[config.mk]
export PLATFORM = asap7
export DESIGN_NAME = comparador_serial_ctrl
export DESIGN_NICKNAME = d
export VERILOG_FILES = /design/src/rtl/comparador_pkg.sv /design/src/rtl/celda_serial.sv /design/src/rtl/comparador_serial_ctrl.sv
export SDC_FILE = /design/constraint.sdc
export NUM_CORES = 1
export LEC_CHECK = 0
export BUFFER_PORTS_ARGS = -buffer_cell BUFx2_ASAP7_75t_R
export CAP_MARGIN = 0
export CORE_UTILIZATION = 52
export CORNER = WC
export CTS_BUF_LIST = BUFx4_ASAP7_75t_R
export CTS_CLUSTER_DIAMETER = 5
export CTS_CLUSTER_SIZE = 20
export DETAILED_ROUTE_END_ITERATION = 8
export PLACE_DENSITY = 0.89
export SYNTH_ARGS = -nofsm -noshare
export SYNTH_HDL_FRONTEND = slang
export SYNTH_HIERARCHICAL = 1
export SYNTH_MINIMUM_KEEP_SIZE = 0
export SYNTH_SLANG_ARGS = --single-unit
export TNS_END_PERCENT = 1
[constraint.sdc]
# times in ps, capacitances in fF
create_clock -name clk -period 400 [get_ports clk]
set_input_delay 100 -clock clk [delete_from_list [all_inputs] [get_ports clk]]
set_output_delay 100 -clock clk [all_outputs]
set_load 5 [all_outputs]
[src/rtl/comparador_pkg.sv]
// Shared types for the serial magnitude comparator: FSM state and relation encodings.
// Latency: n/a (types and pure functions only).
// Backpressure: n/a.
//
// Contents:
//   state_t     : controller state encoding (IDLE, RUN, DONE)
//   rel_t       : running relation between the operands (EQ, GT, LT)
//   rel_onehot  : relation -> {gt, eq, lt} one-hot decoding
//   cnt_width   : bit-position counter width, never less than 1
package comparador_pkg;

   typedef enum logic [1:0] {
      IDLE = 2'b00,
      RUN  = 2'b01,
      DONE = 2'b10
   } state_t;

   typedef enum logic [1:0] {
      EQ = 2'b00,
      GT = 2'b01,
      LT = 2'b10
   } rel_t;

   // Result bus ordering is {gt, eq, lt}.
   function automatic logic [2:0] rel_onehot(input rel_t r);
      logic [2:0] oh;
      case (r)
         GT:      oh = 3'b100;
         LT:      oh = 3'b001;
         default: oh = 3'b010;
      endcase
      return oh;
   endfunction

   // $clog2(1) is 0, which would give a zero-width counter for N=1.
   function automatic int cnt_width(input int n);
      return (n > 1) ? $clog2(n) : 1;
   endfunction

endpackage

[src/rtl/celda_serial.sv]
// One-bit comparison cell, reused for every bit position of the serial comparator.
// Latency: purely combinational, zero cycles.
// Backpressure: none; output follows inputs.
//
// Ports:
//   a_bit, b_bit : the operand bits at the current position
//   rel_in       : relation accumulated over the lower bit positions
//   rel_out      : relation including this bit position
module celda_serial
   import comparador_pkg::*;
(
   input  logic a_bit,
   input  logic b_bit,
   input  rel_t rel_in,
   output rel_t rel_out
);

   // Bits are visited LSB first, so a differing bit overrides anything seen
   // below it; equal bits leave the lower-order verdict in place.
   always_comb begin
      rel_out = rel_in;
      if (a_bit && !b_bit) begin
         rel_out = GT;
      end else if (!a_bit && b_bit) begin
         rel_out = LT;
      end
   end

endmodule

[src/rtl/comparador_serial_ctrl.sv]
// Serial N-bit magnitude comparator: latches A/B on start, walks bits LSB first through one shared cell.
// Latency: start accepted at edge k -> done pulse in the cycle after edge k+N; one comparison per N+1 cycles.
// Backpressure: none; start is only accepted when not busy computing (IDLE, or the edge leaving DONE), otherwise dropped.
//
// Ports:
//   clk, rst   : clock and asynchronous active-high reset
//   start      : comparison request
//   A, B       : operands, sampled only on the accepting edge
//   busy       : high in RUN and DONE
//   done       : one-cycle pulse, results valid from this cycle
//   gt, eq, lt : registered one-hot result, held until the next DONE or reset
module comparador_serial_ctrl
   import comparador_pkg::*;
#(
   parameter int N  = 3,
   parameter int CW = cnt_width(N)
)
(
   input  logic         clk,
   input  logic         rst,
   input  logic         start,
   input  logic [N-1:0] A,
   input  logic [N-1:0] B,
   output logic         busy,
   output logic         done,
   output logic         gt,
   output logic         eq,
   output logic         lt
);

   state_t         state;
   state_t         state_nxt;
   logic [CW-1:0]  cnt;
   logic [N-1:0]   ra;
   logic [N-1:0]   rb;
   rel_t           rel;
   rel_t           rel_nxt;
   logic           a_sel;
   logic           b_sel;
   logic           last_bit;
   logic           accept;
   logic           step;
   logic           load_res;

   // ------------------------------------------------------------------
   // Shared comparison cell, fed by the counter-selected operand bits
   // ------------------------------------------------------------------
   assign a_sel    = ra[cnt];
   assign b_sel    = rb[cnt];
   assign last_bit = (cnt == CW'(N - 1));

   celda_serial u_celda (
      .a_bit   (a_sel),
      .b_bit   (b_sel),
      .rel_in  (rel),
      .rel_out (rel_nxt)
   );

   // ------------------------------------------------------------------
   // FSM: state register
   // ------------------------------------------------------------------
   always_ff @(posedge clk or posedge rst) begin
      if (rst) begin
         state <= IDLE;
      end else begin
         state <= state_nxt;
      end
   end

   // ------------------------------------------------------------------
   // FSM: next-state logic
   // ------------------------------------------------------------------
   // The edge that leaves DONE may accept a new request directly. This is
   // what gives the N+1 cycle spacing when start is held high; a request
   // seen while the walk is in progress is simply dropped.
   always_comb begin
      state_nxt = state;
      case (state)
         IDLE: begin
            if (start) begin
               state_nxt = RUN;
            end
         end
         RUN: begin
            if (last_bit) begin
               state_nxt = DONE;
            end
         end
         DONE: begin
            state_nxt = start ? RUN : IDLE;
         end
         default: begin
            state_nxt = IDLE;
         end
      endcase
   end

   // ------------------------------------------------------------------
   // FSM: outputs and datapath enables
   // ------------------------------------------------------------------
   always_comb begin
      busy     = 1'b0;
      done     = 1'b0;
      accept   = 1'b0;
      step     = 1'b0;
      load_res = 1'b0;
      case (state)
         IDLE: begin
            accept = start;
         end
         RUN: begin
            busy     = 1'b1;
            step     = 1'b1;
            load_res = last_bit;
         end
         DONE: begin
            busy   = 1'b1;
            done   = 1'b1;
            accept = start;
         end
         default: begin
            busy = 1'b0;
         end
      endcase
   end

   // ------------------------------------------------------------------
   // Operand, counter and relation registers
   // ------------------------------------------------------------------
   always_ff @(posedge clk or posedge rst) begin
      if (rst) begin
         ra  <= '0;
         rb  <= '0;
         cnt <= '0;
         rel <= EQ;
      end else if (accept) begin
         ra  <= A;
         rb  <= B;
         cnt <= '0;
         rel <= EQ;
      end else if (step) begin
         rel <= rel_nxt;
         // Park on the top bit rather than wrapping; the next accept clears it.
         if (!last_bit) begin
            cnt <= cnt + CW'(1);
         end
      end
   end

   // ------------------------------------------------------------------
   // Result registers: only the final RUN edge updates them, so they stay
   // stable for the whole of the following comparison.
   // ------------------------------------------------------------------
   always_ff @(posedge clk or posedge rst) begin
      if (rst) begin
         gt <= 1'b0;
         eq <= 1'b0;
         lt <= 1'b0;
      end else if (load_res) begin
         {gt, eq, lt} <= rel_onehot(rel_nxt);
      end
   end

endmodule

**After elaboration in Yosys (flattened, before gate mapping)**

Index checks and enable logic that the tools add are counted.

- Register bits after elaboration: 15
- Bits of input ports: 9
- Logic and storage cells: 49

- Add/sub/neg operators: 1
- Order comparisons: 1
- Eq/ne operators: 8
- Muxes and demuxes: 21
- Reduce and logical (&&, ||, !) cells: 10

Operators with widths:

| cell | number |
|---|---|
| $mux W2 | 9 |
| $mux W1 | 8 |
| $eq A2 B2 Y1 const B | 3 |
| $pmux W2 S3 | 1 |
| $pmux W3 S2 | 1 |
| $bmux W1 S2 | 2 |
| $eq A2 B1 Y1 const B | 2 |
| $ne A2 B2 Y1 const B | 2 |
| $reduce_and A2 Y1 | 2 |
| $reduce_or A2 Y1 | 2 |
| $lt A2 B3 Y1 const B | 1 |
| $add A2 B1 Y2 const B | 1 |
| $logic_and A1 B1 Y1 | 2 |
| $logic_not A1 Y1 | 2 |
| $logic_not A2 Y1 | 1 |
| $ne A2 B1 Y1 const B | 1 |
| $reduce_bool A2 Y1 | 1 |

**Logic depth before layout (Yosys ltp)**

- Word-level depth: 8
- Depth in mapped cells: 9
- Gate-level depth less buffers: 8

**Cells and area by module**

The synthesis kept the hierarchy.

Modules (own cells, without submodules):

| module | instances | cells an instance | area an instance (µm²) |
|---|---|---|---|
| comparador_serial_ctrl | 1 | 76 | 10.920 |
| celda_serial | 1 | 4 | 0.364 |

**Least setup slack after synthesis**

Ideal clock, no wire load.

- Kind: register to register
- Start point: reg cnt[1]
- End point: reg eq
- Arrival: 358.3 ps
- Setup slack: 6.7 ps
- Cell stages (with the launch flop): 10
- Path buffers: 1
- Cells stage by stage: DFFASRHQNx1 > BUFx6f > NAND2x1 > OA211x2 > AO21x1 > INVx2 > MAJx2 > XOR2x2 > NOR2x1 > AO21x1

- Cells in the longest elaborated chain, start to end: 8
- Elaborated cells between the ends (all ways): 15

RTL lines:

| item | line | source |
|---|---|---|
| from (decl) | comparador_serial_ctrl.sv:33 | `logic [CW-1:0] cnt;` |
| from (signal assigned) | comparador_serial_ctrl.sv:145 | `cnt <= cnt + CW'(1);` |
| $bmux W1 S2 * | comparador_serial_ctrl.sv:48 | `assign a_sel = ra[cnt];` |
| $mux W1 (implied by the code) * | comparador_serial_ctrl.sv:48 |  |
| net a_sel | comparador_serial_ctrl.sv:38 | `logic a_sel;` |
| $logic_not A1 Y1 | celda_serial.sv:24 | `end else if (!a_bit && b_bit) begin` |
| $logic_and A1 B1 Y1 | celda_serial.sv:24 |  |
| $mux W2 | celda_serial.sv:24 |  |
| $mux W2 * | celda_serial.sv:22 | `if (a_bit && !b_bit) begin` |
| net rel_nxt[1] | comparador_serial_ctrl.sv:37 | `rel_t rel_nxt;` |
| $eq A2 B2 Y1 / $eq A2 B1 Y1 (equally long branches) | comparador_pkg.sv:27 | `case (r)` |
| $pmux W3 S2 * | comparador_pkg.sv:27 |  |
| to (signal assigned) | comparador_serial_ctrl.sv:160 | `{gt, eq, lt} <= rel_onehot(rel_nxt);` |
| to (decl) | comparador_serial_ctrl.sv:27 | `output logic eq,` |

Mark *: on every way through the listed nets, which the timed path passes. The rest lies on a longest branch. The select of a mux whose other input is x is not followed.
A chain may end at the register's enable or synchronous reset.

**Worst setup path in the final report**

Ends and elaborated chain as after synthesis.

==> results.cfg <==
[synth]
synth_compound_area_share_pct = 20.5
ys_types = 22
synthAdderAreaFrac_pct = 2.33
synth-simple-area-share_pct = 13.4
seq_area_frac_synth_pct = 50.4
synth_cells = 80
synth_comb_area_leader = compound AO/OA/AOI/OAI gates
synth-seq-cells = 15
yosys_warnings = 33
synthXorXnorAreaFrac_pct = 1.42
synth_area_um2 = 11.3
avgSynthCellArea_um2 = 0.141

[routing]
ant_nets = 0
drcViolationCount = 0
first_pass_iters = 2
wire_per_inst_um = 1.21
routed_wl_um = 176
routed_via_density = 5.28
num_vias = 765
drt_first_iter_violations = 24

[timing]
max_freq_ghz = 2.48
rsz0062_at_grt = yes
hold_viol_final = 0
slew_viol_final = 0
slew-limit-headroom_pct = 40.5
holdWs_ps = 60.9
final-setup-viol-count = 2
setup_ws_ps = -3.90
tightestPinTransition_ps = 190
post-route-period-util_pct = 101
timing.final.crit_period_ps = 404
finClkSkew_ps = 3.03

[die]
io_pins = 14
die_w_um = 6.66
start_util_pct = 56.9
rows = 16
dieArea_um2 = 44.3
core_area_um2 = 19.8
die_h_um = 6.66

[critical_path]
startpoint_type = flop
startpoint = cnt[1]
critPathCaptureType = flop
cp-endpoint = eq
crit_fanout = 6
crit_arrival_ps = 447
critPathKind = reg -> reg
r2r-start = cnt[1]
r2r_end = eq
rrSetupSlack_ps = -4
crit_required_ps = 443
rr_worst_depth = 7

[min_path]
hold_class = in -> reg

[clock_network]
cts.sinks = 15
cts_made_buffers = 3
clk_pin_slew_ps = 27
root_buffer = BUFx4
h-tree-depth = 1
cts_tree = done
cts_hold_buffers = 0
insertion_delay_ps = 71
cts_buffer_depth = 2

[placed_design]
placedInstanceArea_um2 = 13.6
hpwl_um = 137
port_buffers = 13
routabilityCongestion = 0.488

[global_routing]
grt_pass1_vias = 791
grt_overflow = 0
grt_use_total_pct = 5.91
grt_max_degree = 16
grt_pass1_wl_um = 320

[run]
drv_cap = 0

[pwr]
cellPowerDensity_nw_per_um2 = 15200
leakage_nw = 126
ir_drop_v = 0.00655

[finish]
n_antenna_cell = 0
stdcell_area_um2 = 14.3
area_growth_pct = 27.1
finalNetCount = 123
drive_gt1_share_pct = 40.7
n_fill_cell = 118

[status]
status = finished, violations left
violations = setup timing
[cell usage in the layout, fill, tap and decap left out, types with 2 or more instances in the layout]
master	count
AO21x1	7
BUFx2	18
MAJx2	2
DFFASRHQNx1	15
OA21x2	9
TIEHIx1	15
OA211x2	2
INVx2	2
AO32x1	2
NAND2x1	9
INVx1	14
AND2x2	2
BUFx4	4
[flip-flops by register name, indices dropped and copies added (netlist names)]
| register | flops |
|---|---|
| cnt | 2 |
| state | 2 |
| rb | 3 |
| lt | 1 |
| gt | 1 |
| rel | 2 |
| eq | 1 |
| ra | 3 |
[cells in the mapped netlist, drive strengths merged]
cell type  count  share of area (%)
INV           17                7.0
DFFASRHQN     15                 50
NAND2          9                7.0
OA21           9                8.1
AO21           7                5.4
BUF            5                4.5
AND2           3                2.3
AO32           2                2.1
MAJ            2                2.3
OA211          2                2.1
AND3           1               0.78
AOI221         1                1.8
NOR2           1               0.78
OAI21          1                1.0
OR2            1               0.78
OR3            1               0.78
OR4            1                1.0
TIEHI          1               0.39
XOR2           1                1.4
[layout make-up]
class / instances / area (µm²) / share of cell area, %
inverters: 17 / 0.802 / 5.59
repair buffers: 20 / 1.55 / 10.8
flip-flops and latches: 15 / 5.69 / 39.6
clock buffers: 4 / 0.408 / 2.85
multi-input cells: 42 / 4.32 / 30.1
tie cells: 15 / 0.656 / 4.57
well taps: 32 / 0.933 / 6.50
[routing by layer]
layer	up-vias	wire length [µm]	global-route usage (%)	part of all wire, %
M7	-	0	0	0
M6	0	0	0	0
M4	11	10	2.23	5.7
M2	420	68	11.4	39
M3	31	87	12.2	49
M1	303	-	-	-
M5	0	10	3.28	5.7
[per-stage QoR]
step / setup slack [ps] / instances / power (W) / setup TNS, ps / utilization (%)
after floorplan: 6.68 / 94 / 0.000177 / 0 / -
after global placement: 4.03 / 138 / 0.000182 / 0 / 68.4
after detailed placement: -3.60 / 138 / 0.000185 / -3.60 / 68.4
after CTS: -0.00253 / 145 / 0.000217 / -0.00253 / 72.3
after global routing: -14.2 / 145 / 0.000227 / -40.7 / 72.4
final: -3.90 / 145 / 0.000218 / -5.94 / 72.4
[cell families (layout without fill, tap and decap cells)]
family	count (synthesis)	in the layout
AOI/OAI and AO/OA	22	22
buffers and inverters	22	41
adders and majority gates	2	2
DFF	15	15
other	1	15
xor gates and xnor gates	1	1
and+or+nand+nor	17	17
[power breakdown]
group | internal [W] | switching (W)
registers | 0.0000585 | 0.0000110
clock network | 0.0000140 | 0.0000105
logic | 0.0000642 | 0.0000594
[worst max-delay path, cell delays in order, from the launching register on]
cell and delay, ps:
DFFASRHQNx1 115, NAND2x1 20, OA211x2 56, AO21x1 45, MAJx2 56, XOR2x2 45
NOR2x1 15, AO21x1 24
[timing repair]
action	in CTS	in global routing
pin swaps	2	0
setup buffers	3	0
gates resized for setup	4	1
endpoints found under the setup margin	2	4
[worst min-delay path by stage]
stage	cells after the start	to	slack, ps	start
after floorplan	1	gt	79	gt
after global placement	1	gt	81	gt
after detailed placement	1	gt	83	gt
after CTS	2	rb[1]	61	B[1]
after global routing	2	ra[2]	58	A[2]
final	2	rb[1]	61	B[1]
Note: power is estimated with default switching activity, not from simulation.
